**src/rtl/cnn_pkg.sv**
```systemverilog
// rtl/cnn_pkg.sv - shared types and sizing helpers for the CNN pipeline stages
//
// Contents:
//   pool_mode_e  pooling operator selection (max or floor-average)
//   cnt_w()      bit width of a counter that must hold 0..n-1
package cnn_pkg;

   typedef enum logic {
      POOL_MAX = 1'b0,
      POOL_AVG = 1'b1
   } pool_mode_e;

   // Width of a counter that must hold 0..n-1; never less than one bit.
   function automatic int cnt_w(input int n);
      return (n <= 2) ? 1 : $clog2(n);
   endfunction

endpackage

```
**src/rtl/pool_pair_op.sv**
```systemverilog
// rtl/pool_pair_op.sv - combinational two-operand pooling primitive
//
// Combines two signed operands into one result that is one bit wider, so
// a chain of these never truncates: max is sign-extended, sum keeps the carry.
// Ports:
//   a, b  signed operands, DATA_W_IN bits
//   y     signed max(a,b) or a+b, DATA_W_IN+1 bits
module pool_pair_op
   import cnn_pkg::*;
#(
   parameter int         DATA_W_IN = 16,
   parameter pool_mode_e MODE      = POOL_MAX
) (
   input  logic signed [DATA_W_IN-1:0] a,
   input  logic signed [DATA_W_IN-1:0] b,
   output logic signed [DATA_W_IN:0]   y
);

   logic signed [DATA_W_IN:0] a_x;
   logic signed [DATA_W_IN:0] b_x;

   assign a_x = {a[DATA_W_IN-1], a};
   assign b_x = {b[DATA_W_IN-1], b};

   always_comb begin
      if (MODE == POOL_AVG) begin
         y = a_x + b_x;
      end else begin
         y = (a_x > b_x) ? a_x : b_x;
      end
   end

endmodule

```
**src/rtl/pool2x2_stream.sv**
```systemverilog
// rtl/pool2x2_stream.sv - streaming 2x2 stride-2 pooling stage with backpressure
//
// Consumes a raster-order multi-channel feature map, one pixel of every
// channel per beat, and emits the pooled map with valid/ready flow control.
// Ports:
//   clk, reset_n  clock, asynchronous active-low reset
//   pixel_in      CH signed samples of DATA_W bits
//   valid_in      beat offered; taken when valid_in && ready
//   ready         beat can be taken this cycle
//   pixel_out     CH signed pooled results, held while out_ready is low
//   valid_out     pixel_out holds an untaken result
//   out_ready     downstream takes pixel_out this cycle
//   frame_done    one-cycle pulse after the last beat of a frame is taken
module pool2x2_stream
   import cnn_pkg::*;
#(
   parameter int         CH     = 4,
   parameter int         DATA_W = 16,
   parameter int         IMG_W  = 28,
   parameter int         IMG_H  = 28,
   parameter pool_mode_e MODE   = POOL_MAX,
   parameter bit         RELU   = 1'b0
) (
   input  logic                      clk,
   input  logic                      reset_n,
   input  logic [CH-1:0][DATA_W-1:0] pixel_in,
   input  logic                      valid_in,
   output logic                      ready,
   output logic [CH-1:0][DATA_W-1:0] pixel_out,
   output logic                      valid_out,
   input  logic                      out_ready,
   output logic                      frame_done
);

   localparam int HALF_W = IMG_W / 2;
   localparam int CW     = cnt_w(IMG_W);
   localparam int RW     = cnt_w(IMG_H);

   logic [CW-1:0]             col;
   logic [RW-1:0]             row;
   logic [CW-1:0]             half_col;
   logic                      accept;
   logic                      last_col;
   logic                      last_row;
   logic                      row_in_win;
   logic                      win_done;
   logic [CH-1:0][DATA_W-1:0] hold_reg;
   logic [DATA_W:0]           linebuf [CH][HALF_W];
   logic [CH-1:0][DATA_W:0]   h_pair;
   logic [CH-1:0][DATA_W-1:0] result;

   // A result slot that is empty or being drained can take a new result,
   // so a full slot plus out_ready still accepts without a bubble.
   assign ready    = !valid_out || out_ready;
   assign accept   = valid_in && ready;
   assign last_col = (col == CW'(IMG_W - 1));
   assign last_row = (row == RW'(IMG_H - 1));
   assign half_col = col >> 1;

   // Only an odd image height leaves a trailing row that pairs with nothing.
   // Odd columns/rows are always inside a window, so win_done needs no guard.
   assign row_in_win = (IMG_H % 2 == 0) || !last_row;
   assign win_done   = accept && col[0] && row[0];

   always_ff @(posedge clk or negedge reset_n) begin
      if (!reset_n) begin
         col        <= '0;
         row        <= '0;
         frame_done <= 1'b0;
         valid_out  <= 1'b0;
         pixel_out  <= '0;
      end else begin
         frame_done <= accept && last_col && last_row;
         if (accept) begin
            if (last_col) begin
               col <= '0;
               row <= last_row ? '0 : row + RW'(1);
            end else begin
               col <= col + CW'(1);
            end
         end
         if (win_done) begin
            valid_out <= 1'b1;
            pixel_out <= result;
         end else if (out_ready) begin
            valid_out <= 1'b0;
         end
      end
   end

   // Window state carries no reset: every read is preceded by a write
   // within the same frame, so stale contents are never observed.
   always_ff @(posedge clk) begin
      if (accept && !col[0]) begin
         hold_reg <= pixel_in;
      end
      for (int c = 0; c < CH; c++) begin
         for (int j = 0; j < HALF_W; j++) begin
            if (accept && col[0] && !row[0] && row_in_win && half_col == CW'(j)) begin
               linebuf[c][j] <= h_pair[c];
            end
         end
      end
   end

   for (genvar c = 0; c < CH; c++) begin : g_ch
      logic signed [DATA_W:0]   lb_rd;
      logic signed [DATA_W+1:0] v_pair;
      logic signed [DATA_W+1:0] scaled;

      always_comb begin
         lb_rd = '0;
         for (int j = 0; j < HALF_W; j++) begin
            if (half_col == CW'(j)) begin
               lb_rd = linebuf[c][j];
            end
         end
      end

      pool_pair_op #(.DATA_W_IN(DATA_W), .MODE(MODE)) u_h_op (
         .a (hold_reg[c]),
         .b (pixel_in[c]),
         .y (h_pair[c])
      );

      pool_pair_op #(.DATA_W_IN(DATA_W + 1), .MODE(MODE)) u_v_op (
         .a (lb_rd),
         .b (h_pair[c]),
         .y (v_pair)
      );

      // Arithmetic shift of the full-width sum gives the floor average,
      // which always fits back into DATA_W bits.
      assign scaled    = (MODE == POOL_AVG) ? (v_pair >>> 2) : v_pair;
      assign result[c] = (RELU && scaled[DATA_W-1]) ? '0 : scaled[DATA_W-1:0];
   end

endmodule

```
**config.mk**
```make
export PLATFORM = ihp-sg13g2
export DESIGN_NAME = pool2x2_stream
export DESIGN_NICKNAME = d
export VERILOG_FILES = /design/src/rtl/cnn_pkg.sv /design/src/rtl/pool_pair_op.sv /design/src/rtl/pool2x2_stream.sv
export SDC_FILE = /design/constraint.sdc
export NUM_CORES = 1
export LEC_CHECK = 0
export BUFFER_PORTS_ARGS = -buffer_cell sg13g2_buf_2
export CORE_MARGIN = 30
export CORE_UTILIZATION = 25
export CTS_CLUSTER_SIZE = 5
export DETAILED_ROUTE_END_ITERATION = 16
export SYNTH_ARGS = -nofsm -noshare
export SYNTH_HDL_FRONTEND = slang
export SYNTH_SLANG_ARGS = --single-unit
```
**constraint.sdc**
```tcl
create_clock -name clk -period 3.3 [get_ports clk]
set_input_delay 0.33 -clock clk [delete_from_list [all_inputs] [get_ports clk]]
set_output_delay 0.33 -clock clk [all_outputs]
set_load 0.02 [all_outputs]
```
==> out/results.ini, run 1 <==
[timing]
period_needed_ns = 3.25
slew_viol_final = 0
relSlewSlack_pct = 75.4
grt_setup_unrepaired = yes
fmax_ghz = 0.308
holdWs_ns = 0.121
setup_viol = 0
drv_fanout = 2
finalWorstSetupSlack_ns = 0.0523
hold_viol_final = 0
setup_tns_ns = 0
layout_worst_path_cycle_share_pct = 98.4
fin_skew_ns = 0.0264
tightest_slew_ns = 0.617

[global_routing]
grt_first_pass_wirelength_um = 360000
antenna_found_initial = 3
grt_pass1_vias = 44700
overflow = 0
grt_usage_pct = 6.90
grt_max_degree = 17

[layout]
n_fill_cell = 24100
final_layout_size_suffix_gt1_share_pct = 9.74
largest_reg_flops = 896
stdcell_area_um2 = 116000
syn2layout_area_growth_pct = 24.6
nets = 7300

[critical_path]
r2r_start = col[2]$_DFFE_PN0P_
crit_start = pixel_in[29]
required_ns = 3.61
crit_arrival_ns = 3.56
cp_max_fo = 8
start_kind = primary input
critPathKind = primary input to flop
cp-end-kind = flop

[floorplanning]
coreArea_um2 = 372000
dieArea_um2 = 451000
io_pins = 135
initial_core_util_pct = 25.1
die_h_um = 672
die_w_um = 672
num_rows = 161
n_tap_cell = 0

[placement]
port-buffer-count = 134
dp_hpwl_um = 195000
place_congestion = 0.476
pre_cts_slack_ns = -0.130
place_area_um2 = 103000

[synthesis]
ys_ff_latch = 1036
synth_top_area_share_pct = 54.3
syn_avg_cell_area_um2 = 16.8
ys_types = 40
yosys-top-cells-area = dfrbpq_1 54%, o21ai_1 11%, nand2_1 8.6%
yosysMostFrequentCell = nand2_1
syn_inst = 5568
yosys_most_used_dff = dfrbpq_1
ys_seq_area_share_pct = 54.3
synth-warning-count = 1
synth_area_leader_cell = dfrbpq_1
syn_area_um2 = 93500
ys_top_cells_by_count = 1112 x nand2_1, 1091 x o21ai_1, 1036 x dfrbpq_1

[min_path]
hold_path_class = primary input to flop
hp-start = pixel_in[36]

[cts]
clk_pin_slew_worst_paths_ns = 0.02
clockRootBuffer = buf_16
cts.sinks = 1036
clockBufferDepth = 4
tritoncts = built
numCtsBuffers = 257
h-tree-depth = 5
clk_latency_ns = 0.45

[run]
maxCapViolations = 0

[power]
ir_drop_uv = 14100
p_per_area_nw_per_um2 = 510
leakage_nw = 16700

[drt]
wl_um = 250000
wire_per_inst_um = 34.4
drc_errors = 0
drtAntennaViolNets = 0
drt_iter0_drc = 2876
vias_per_cell = 6.27
vias = 45500
drt_first_pass_iters = 5

[status]
status = finished with violations
violations = fanout limit

[metal layers]
metal,GRT usage (%),wire [um],vias up
Metal1,-,-,22400
Metal2,15.9,121000,21600
Metal3,11.9,117000,1427
Metal4,0.231,10900,28
Metal5,0.00592,479,-
[report_power, final]
group          switching [mW]  total (mW)  internal [mW]
logic                    10.6        17.0           6.42
registers                1.88        25.6           23.7
clock network            4.85        16.9           12.0
[placed cells by master, fill, tap and decap left out, drive strengths merged]
| master | instances |
|---|---|
| a21o | 32 |
| nor2 | 148 |
| nand2b | 91 |
| or3 | 9 |
| and4 | 29 |
| antennanp | 13 |
| nand3 | 97 |
| and3 | 15 |
| mux4 | 1 |
| nor3 | 54 |
| inv | 98 |
| nand3b | 12 |
| buf | 1348 |
| and2 | 58 |
| dlygate4sd3 | 52 |
| nand4 | 104 |
| tiehi | 960 |
| nor4 | 37 |
| a221oi | 31 |
| nand2 | 1112 |
| mux2 | 166 |
| a21oi | 97 |
| o21ai | 1091 |
| xnor2 | 53 |
| nor2b | 74 |
| or2 | 12 |
| xor2 | 23 |
| a22oi | 391 |
| or4 | 17 |
| dfrbpq | 1036 |
[kinds of logic (layout without fill, tap and decap cells)]
kind of cell | Yosys count | count (layout) | synth area share (%)
XOR/XNOR | 76 | 76 | 1.18
AND/OR/NAND/NOR | 1869 | 1869 | 16.6
AO/OA/AOI/OAI | 1642 | 1642 | 17.0
buffers and inverters | 777 | 1498 | 7.67
multiplexers | 167 | 167 | 3.26
other | 1 | 973 | 0.00776
flip-flops | 1036 | 1036 | 54.3
[worst max-delay path, stage by stage]
cell	delay, ns
dlygate4sd3_1	0.38
buf_2	0.11
nand2b_2	0.10
nand4_1	0.19
a21oi_2	0.10
nand2b_2	0.11
nand3_1	0.21
buf_1	0.13
nor2_2	0.14
mux2_1	0.21
xor2_1	0.13
nand4_1	0.21
nand4_1	0.11
nand4_1	0.19
a221oi_1	0.19
buf_4	0.15
buf_4	0.12
buf_1	0.12
nor3_2	0.06
o21ai_1	0.14
nand4_1	0.13
[per-stage QoR]
stage                     power, mW  util [%]  cells
after floorplan                36.5         -   6527
final                          59.4      31.3   7261
after global placement         41.8      27.6   6901
after detailed placement       42.2      27.6   6901
after global routing           61.9      31.3   7248
after CTS                      59.1      31.2   7227
[worst paths after layout]
| check | endpoint | slack (ns) | cells after the start |
|---|---|---|---|
| max | pixel_out[26]$_DFFE_PN0P_ | 0.05 | 21 |
| min | hold_reg[36]$_DFFE_PP_ | 0.12 | 3 |
| max reg2reg | pixel_out[26]$_DFFE_PN0P_ | 0.11 | 21 |
| min reg2reg | linebuf[3][156]$_DFFE_PP_ | 0.28 | 2 |
| max in group asynchronous | pixel_out[26]$_DFFE_PN0P_ | 2.24 | 4 |
| min in group asynchronous | pixel_out[45]$_DFFE_PN0P_ | 0.26 | 1 |
[layout make-up]
type                    instances  area [um2]  share of cell area [%]
tie cells                     960        6970                    5.98
multi-input cells            3754       35700                    30.7
inverters                      97         532                   0.456
repair buffers               1126       10000                    8.60
flip-flops and latches       1036       50800                    43.6
clock buffers                 274       12400                    10.7
diodes                         13        70.8                  0.0608
clock inverters                 1        5.44                 0.00467
[what timing repair did]
| item | 4_1_cts | 5_1_grt |
|---|---|---|
| hold buffers | 49 | 3 |
| setup buffers | 2 | 18 |
| pin swaps | 0 | 12 |
| resized for setup | 4 | 40 |
| hold endpoints to repair | 49 | 3 |
| endpoints found under the setup margin | 18 | 57 |
No activity file was read; power rests on OpenSTA's default activity.
==> run 2, diff against run 1 <==
Settings changed: CELL_PAD_IN_SITES_DETAIL_PLACEMENT from default to 1, CELL_PAD_IN_SITES_GLOBAL_PLACEMENT from default to 2, PLACE_DENSITY_LB_ADDON from default to 0.1.
==> run 2 against run 1 <==
Net effect:
- the run still ends with fanout limit unresolved
- non-clock buffer count rose by 130
- global-route usage rose by 1.6 points
- fmax barely moved
- setup slack improved by 0.0013 ns
- wire length rose by 22%
- first-iteration DRC count fell by 30%
- cell count rose by 1.6%
- die area did not move
- largest power group unchanged
==> out/results.ini, run 2 (synthesis results as in run 1) <==
[timing]
fmax_ghz = 0.308
period_needed_ns = 3.25
hold_viol_final = 0
fin_skew_ns = 0.0268
drv_fanout = 2
tightest_slew_ns = 0.625
setup_viol = 0
slew_viol_final = 0
layout_worst_path_cycle_share_pct = 98.4
relSlewSlack_pct = 75.1
finalWorstSetupSlack_ns = 0.0537

[critical_path]
crit_arrival_ns = 3.56
r2r_slack_ns = 0.15
cp_max_fo = 8
critPathKind = primary input to flop
reg2reg_to = pixel_out[22]$_DFFE_PN0P_
worstRegToRegCells = 20
required_ns = 3.61
cp-end-kind = flop
crit_start = pixel_in[7]
start_kind = primary input
r2r_start = col[2]$_DFFE_PN0P_

[global_routing]
grt_usage_pct = 8.53
grt_first_pass_wirelength_um = 422000
grt_pass1_vias = 47600
grt_max_degree = 17
antenna_found_initial = 20
overflow = 0

[run]
maxCapViolations = 0

[drt]
drt_first_pass_iters = 5
vias_per_cell = 6.02
drc_errors = 0
drt_iter0_drc = 2000
drtAntennaViolNets = 0
wire_per_inst_um = 41.3
wl_um = 305000
vias = 44500

[placement]
place_congestion = 0.473
dp_hpwl_um = 240000
port-buffer-count = 134
pre_cts_slack_ns = -0.161

[status]
status = finished with violations
violations = fanout limit

[floorplanning]
die_w_um = 672
initial_core_util_pct = 25.1
dieArea_um2 = 451000
n_tap_cell = 0
num_rows = 161
io_pins = 135
coreArea_um2 = 372000
die_h_um = 672

[cts]
tritoncts = built
clk_pin_slew_worst_paths_ns = 0.02
h-tree-depth = 5
clockRootBuffer = buf_16
clockBufferDepth = 4
clk_latency_ns = 0.46
numCtsBuffers = 257
cts.sinks = 1036

[power]
leakage_nw = 16000
ir_drop_uv = 19400
p_per_area_nw_per_um2 = 521
p_total_mw = 61.6

[layout]
layout_commonest_cell = nand2_1
n_fill_cell = 26300
syn2layout_area_growth_pct = 26.5
largest_reg_flops = 896
final_cell_mix = 1111 x nand2_1, 1091 x o21ai_1, 1032 x dfrbpq_1
final_layout_size_suffix_gt1_share_pct = 10.6
nets = 7430

[min_path]
whs_path_depth = 2
whs_endpoint = hold_reg[11]$_DFFE_PP_
hold_path_class = primary input to flop
hp-start = pixel_in[11]

[run 2: cell count changes in the layout (fill, tap and decap cells not counted), moves of 3 or more]
| cell | delta |
|---|---|
| nor3_2 | +4 |
| dlygate4sd3_1 | +5 |
| nor3_1 | -4 |
| buf_8 | +33 |
| dfrbpq_1 | -4 |
| a21oi_2 | +3 |
| buf_1 | +57 |
| buf_4 | +33 |
| antennanp | -11 |
| dfrbpq_2 | +4 |
| a21oi_1 | -3 |
[run 2: what timing repair did]
action	4_1_cts	5_1_grt
hold endpoints to repair	58	0
pin swaps	1	17
setup buffers	2	11
endpoints found under the setup margin	29	59
gates resized for setup	10	70
hold buffers	57	0
[run 2: layout make-up]
cell class                 count  area, um2  area share, %
clock buffer                 274      12400           10.5
antenna                        2       10.9        0.00921
clock inverter                 1       5.44        0.00460
tie                          960       6970           5.89
sequential                  1036      50800           42.9
timing repair buffer        1256      11800           9.97
inverter                      97        530          0.448
multi-input combinational   3754      35800           30.2
[run 2: worst max-delay path: stages]
cell and delay, ns:
dlygate4sd3_1 0.44, buf_2 0.15, nand2b_1 0.11, nand4_1 0.16, nor4_1 0.31, and4_1 0.25, o21ai_1 0.09, nand3_1 0.07
buf_2 0.17, mux2_1 0.26, xnor2_1 0.10, and4_1 0.21, and4_1 0.15, nor4_1 0.06, o21ai_1 0.10, nor2b_1 0.15
buf_2 0.17, mux2_1 0.20, o21ai_1 0.09
[run 2: worst max-delay path by stage]
stage,end,slack [ns],cells past startpoint
6_report,pixel_out[11]$_DFFE_PN0P_,0.05,19
2_1_floorplan,pixel_out[11]$_DFFE_PN0P_,0.48,22
3_5_place_dp,pixel_out[25]$_DFFE_PN0P_,-0.16,19
5_1_grt,pixel_out[11]$_DFFE_PN0P_,-0.03,20
3_3_place_gp,pixel_out[25]$_DFFE_PN0P_,-0.15,20
4_1_cts,pixel_out[25]$_DFFE_PN0P_,-0.008,20
[run 2: through the flow]
| stage | instances | util (%) | TNS [ns] | cell area, um2 | hold slack, ns |
|---|---|---|---|---|---|
| floorplan | 6527 | - | 0 | 100000 | 0.260 |
| CTS | 7367 | 31.7 | -0.00829 | 118000 | 0.0107 |
| detailed placement | 7033 | 28.1 | -4.37 | 104000 | 0.275 |
| global route | 7378 | 31.8 | -0.106 | 118000 | 0.0163 |
| finish | 7380 | 31.8 | 0 | 118000 | 0.128 |
| global placement | 7033 | 28.1 | -2.18 | 104000 | 0.271 |
[run 2: layer usage]
metal / vias up / track usage [%] / routed length (um)
Metal1: 22700 / - / -
Metal2: 21300 / 20.0 / 160000
Metal3: 392 / 14.5 / 141000
Metal4: 4 / 0.0649 / 4150
Metal5: - / 0 / 76
[run 2: report_power, final]
group / switching [mW] / internal [mW]
Clock: 5.13 / 12.0
Sequential: 1.83 / 23.7
Combinational: 11.7 / 7.22
==> run 3, diff against run 2 <==
Clock period 3.3 ns to 3.9 ns, I/O delays scaled along.
==> run 3 against run 2 <==
Net effect:
- the run still ends with fanout limit unresolved
- utilization decreased by 0.87 points
- clock skew decreased by 0.013 ns
- die area unchanged
- clock power decreased by 15%
- critical path depth increased by 1
- sequential power decreased by 15%
- first-iteration DRC count decreased by 8.6%
- sequential share of layout area increased by 1.2 points
- clock-buffer cell count unchanged
- setup slack improved by 0.26 ns
- combinational power decreased by 23%
- critical endpoint is now pixel_out[2]$_DFFE_PN0P_
- largest cell class unchanged
- largest power group unchanged
==> out/results.ini, run 3 (synthesis results as in run 1) <==
[status]
status = finished with violations
violations = fanout limit

[layout]
nets = 7192
final_layout_size_suffix_gt1_share_pct = 8.38
layout_commonest_cell = nand2_1
largest_reg_flops = 896
syn2layout_area_growth_pct = 23.0
fin_util_pct = 30.9
final_cell_mix = 1112 x nand2_1, 1091 x o21ai_1, 1036 x dfrbpq_1

[timing]
slew_viol_final = 0
fmax_ghz = 0.279
layout_worst_path_cycle_share_pct = 92.0
setup_tns_ns = 0
drv_fanout = 1
setup_viol = 0
hold_viol_final = 0
finalWorstSetupSlack_ns = 0.312
period_needed_ns = 3.59
fin_skew_ns = 0.0140
grt_setup_unrepaired = no
relSlewSlack_pct = 67.1
tightest_slew_ns = 0.826

[power]
p_clk_share_pct = 28.7
p_seq_share_pct = 42.5
ir_drop_uv = 9330
leakage_nw = 16200
internal_power_mw = 35.3
power.switching_mw = 15.5
swShare_pct = 30.5
p_comb_share_pct = 28.8
p_per_area_nw_per_um2 = 442

[critical_path]
critPathBufInv = 5
start_kind = primary input
r2r_start = col[1]$_DFFE_PN0P_
slowest_stage = dlygate4sd3_1
required_ns = 4.22
cp_max_fo = 8
crit_arrival_ns = 3.91
critPathKind = primary input to flop
r2r_slack_ns = 0.33
worstRegToRegCells = 19
cp-end-kind = flop
crit_chain = dlygate4sd3_1, buf_2, nand2b_1, nand4_1, nor4_1, and4_1, o21ai_1, nand3_1, buf_2, buf_1, mux2_1, nor2b_1, nor3_1, and4_1, nor4_1, o21ai_1, nor2b_1, buf_1, mux2_1, o21ai_1
max_stage_delay_ns = 0.43
reg2reg_to = pixel_out[51]$_DFFE_PN0P_
crit_top_cell = o21ai_1
crit_family = simple AND/OR/NAND/NOR gates

[cts]
clockRootBuffer = buf_16
tritoncts = built
numCtsBuffers = 257
h-tree-depth = 5
cts.sinks = 1036
clk_latency_ns = 0.46
clockBufferDepth = 4
clk_pin_slew_worst_paths_ns = 0.02

[global_routing]
grt_first_pass_wirelength_um = 418000
antenna_found_initial = 18
grt_max_degree = 17
grt_usage_pct = 8.44
overflow = 0
grt_pass1_vias = 46200

[drt]
wire_per_inst_um = 42.4
vias = 43700
dr_wl_metal3_um = 139000
drc_errors = 0
drtAntennaViolNets = 0
wl_um = 303000
drt_first_pass_iters = 5
metal2Wirelength_um = 161000
wl_metal4_um = 2540
vias_per_cell = 6.12
drt_iter0_drc = 1829

[floorplanning]
die_w_um = 672
n_tap_cell = 0
io_pins = 135
dieArea_um2 = 451000
num_rows = 161
die_h_um = 672
coreArea_um2 = 372000
initial_core_util_pct = 25.1

[placement]
pre_cts_slack_ns = 0.150
dp_hpwl_um = 237000
port-buffer-count = 134
place_congestion = 0.474

[min_path]
whs_endpoint = hold_reg[34]$_DFFE_PP_
whs_path_depth = 3
hold_path_class = primary input to flop
hp-start = pixel_in[34]

[run]
maxCapViolations = 0

## run 3: cell types whose count changed in the layout (fill, tap and decap cells not counted), moves of 7 or more
cell	delta
buf_2	-55
nor3_1	+7
buf_1	-79
nor2_1	+9
nor3_2	-7
nor2_2	-9
dlygate4sd3_1	-11
buf_4	-42
buf_8	-52
## run 3: how the worst max path moves through the flow
stage | start | end | slack (ns) | cells past startpoint
after floorplan | pixel_in[10] | pixel_out[11]$_DFFE_PN0P_ | 1.02 | 22
after global placement | pixel_in[10] | pixel_out[5]$_DFFE_PN0P_ | 0.19 | 18
after detailed placement | pixel_in[10] | pixel_out[7]$_DFFE_PN0P_ | 0.15 | 18
after CTS | col[3]$_DFFE_PN0P_ | pixel_out[2]$_DFFE_PN0P_ | 0.18 | 18
after global routing | col[3]$_DFFE_PN0P_ | pixel_out[21]$_DFFE_PN0P_ | 0.007 | 21
final | pixel_in[8] | pixel_out[2]$_DFFE_PN0P_ | 0.31 | 20
## run 3: power groups by stage
stage	clock network, mW	registers (mW)	logic [mW]
6_report	14.6	21.6	14.6
2_1_floorplan	0	21.1	9.74
3_5_place_dp	0	21.8	14.9
4_1_cts	14.7	21.7	14.9
3_3_place_gp	0	21.7	14.8
5_1_grt	15.2	21.9	16.4
## run 3: layer usage
metal / global-route usage [%] / share of wire, %
Metal4: 0.0541 / 0.84
Metal5: 0 / 0
Metal3: 14.3 / 46
Metal2: 19.9 / 53
## run 3: timing repair
item	in CTS	in global routing
endpoints found under the hold margin	46	0
hold buffers	46	0
setup endpoints to repair	0	15
setup buffers	0	5
gates resized for setup	0	3
## run 3: stage by stage
| stage | total power, mW | std cells | instance area (um2) | hold WS (ns) |
|---|---|---|---|---|
| after global placement | 36.5 | 6814 | 102000 | 0.271 |
| after detailed placement | 36.6 | 6814 | 102000 | 0.276 |
| after CTS | 51.3 | 7135 | 115000 | 0.000583 |
| after global routing | 53.5 | 7141 | 115000 | 0.00454 |
| final | 50.8 | 7141 | 115000 | 0.161 |
| after floorplan | 30.9 | 6527 | 100000 | 0.260 |
## run 3: worst min-delay path, delay by kind of cell
family	cells	cell delay (ns)
buffers and inverters	1	0.10
and+or+nand+nor	1	0.05
AOI/OAI and AO/OA	1	0.04
## run 3: layout make-up
cell class | instances | area [um2]
Antenna cell | 1 | 5.44
Sequential cell | 1036 | 50800
Fill cell | 26300 | 257000
Clock buffer | 274 | 12400
Timing Repair Buffer | 1018 | 8750
Multi-Input combinational cell | 3754 | 35600
Inverter | 97 | 530
Clock inverter | 1 | 5.44
Tie cell | 960 | 6970
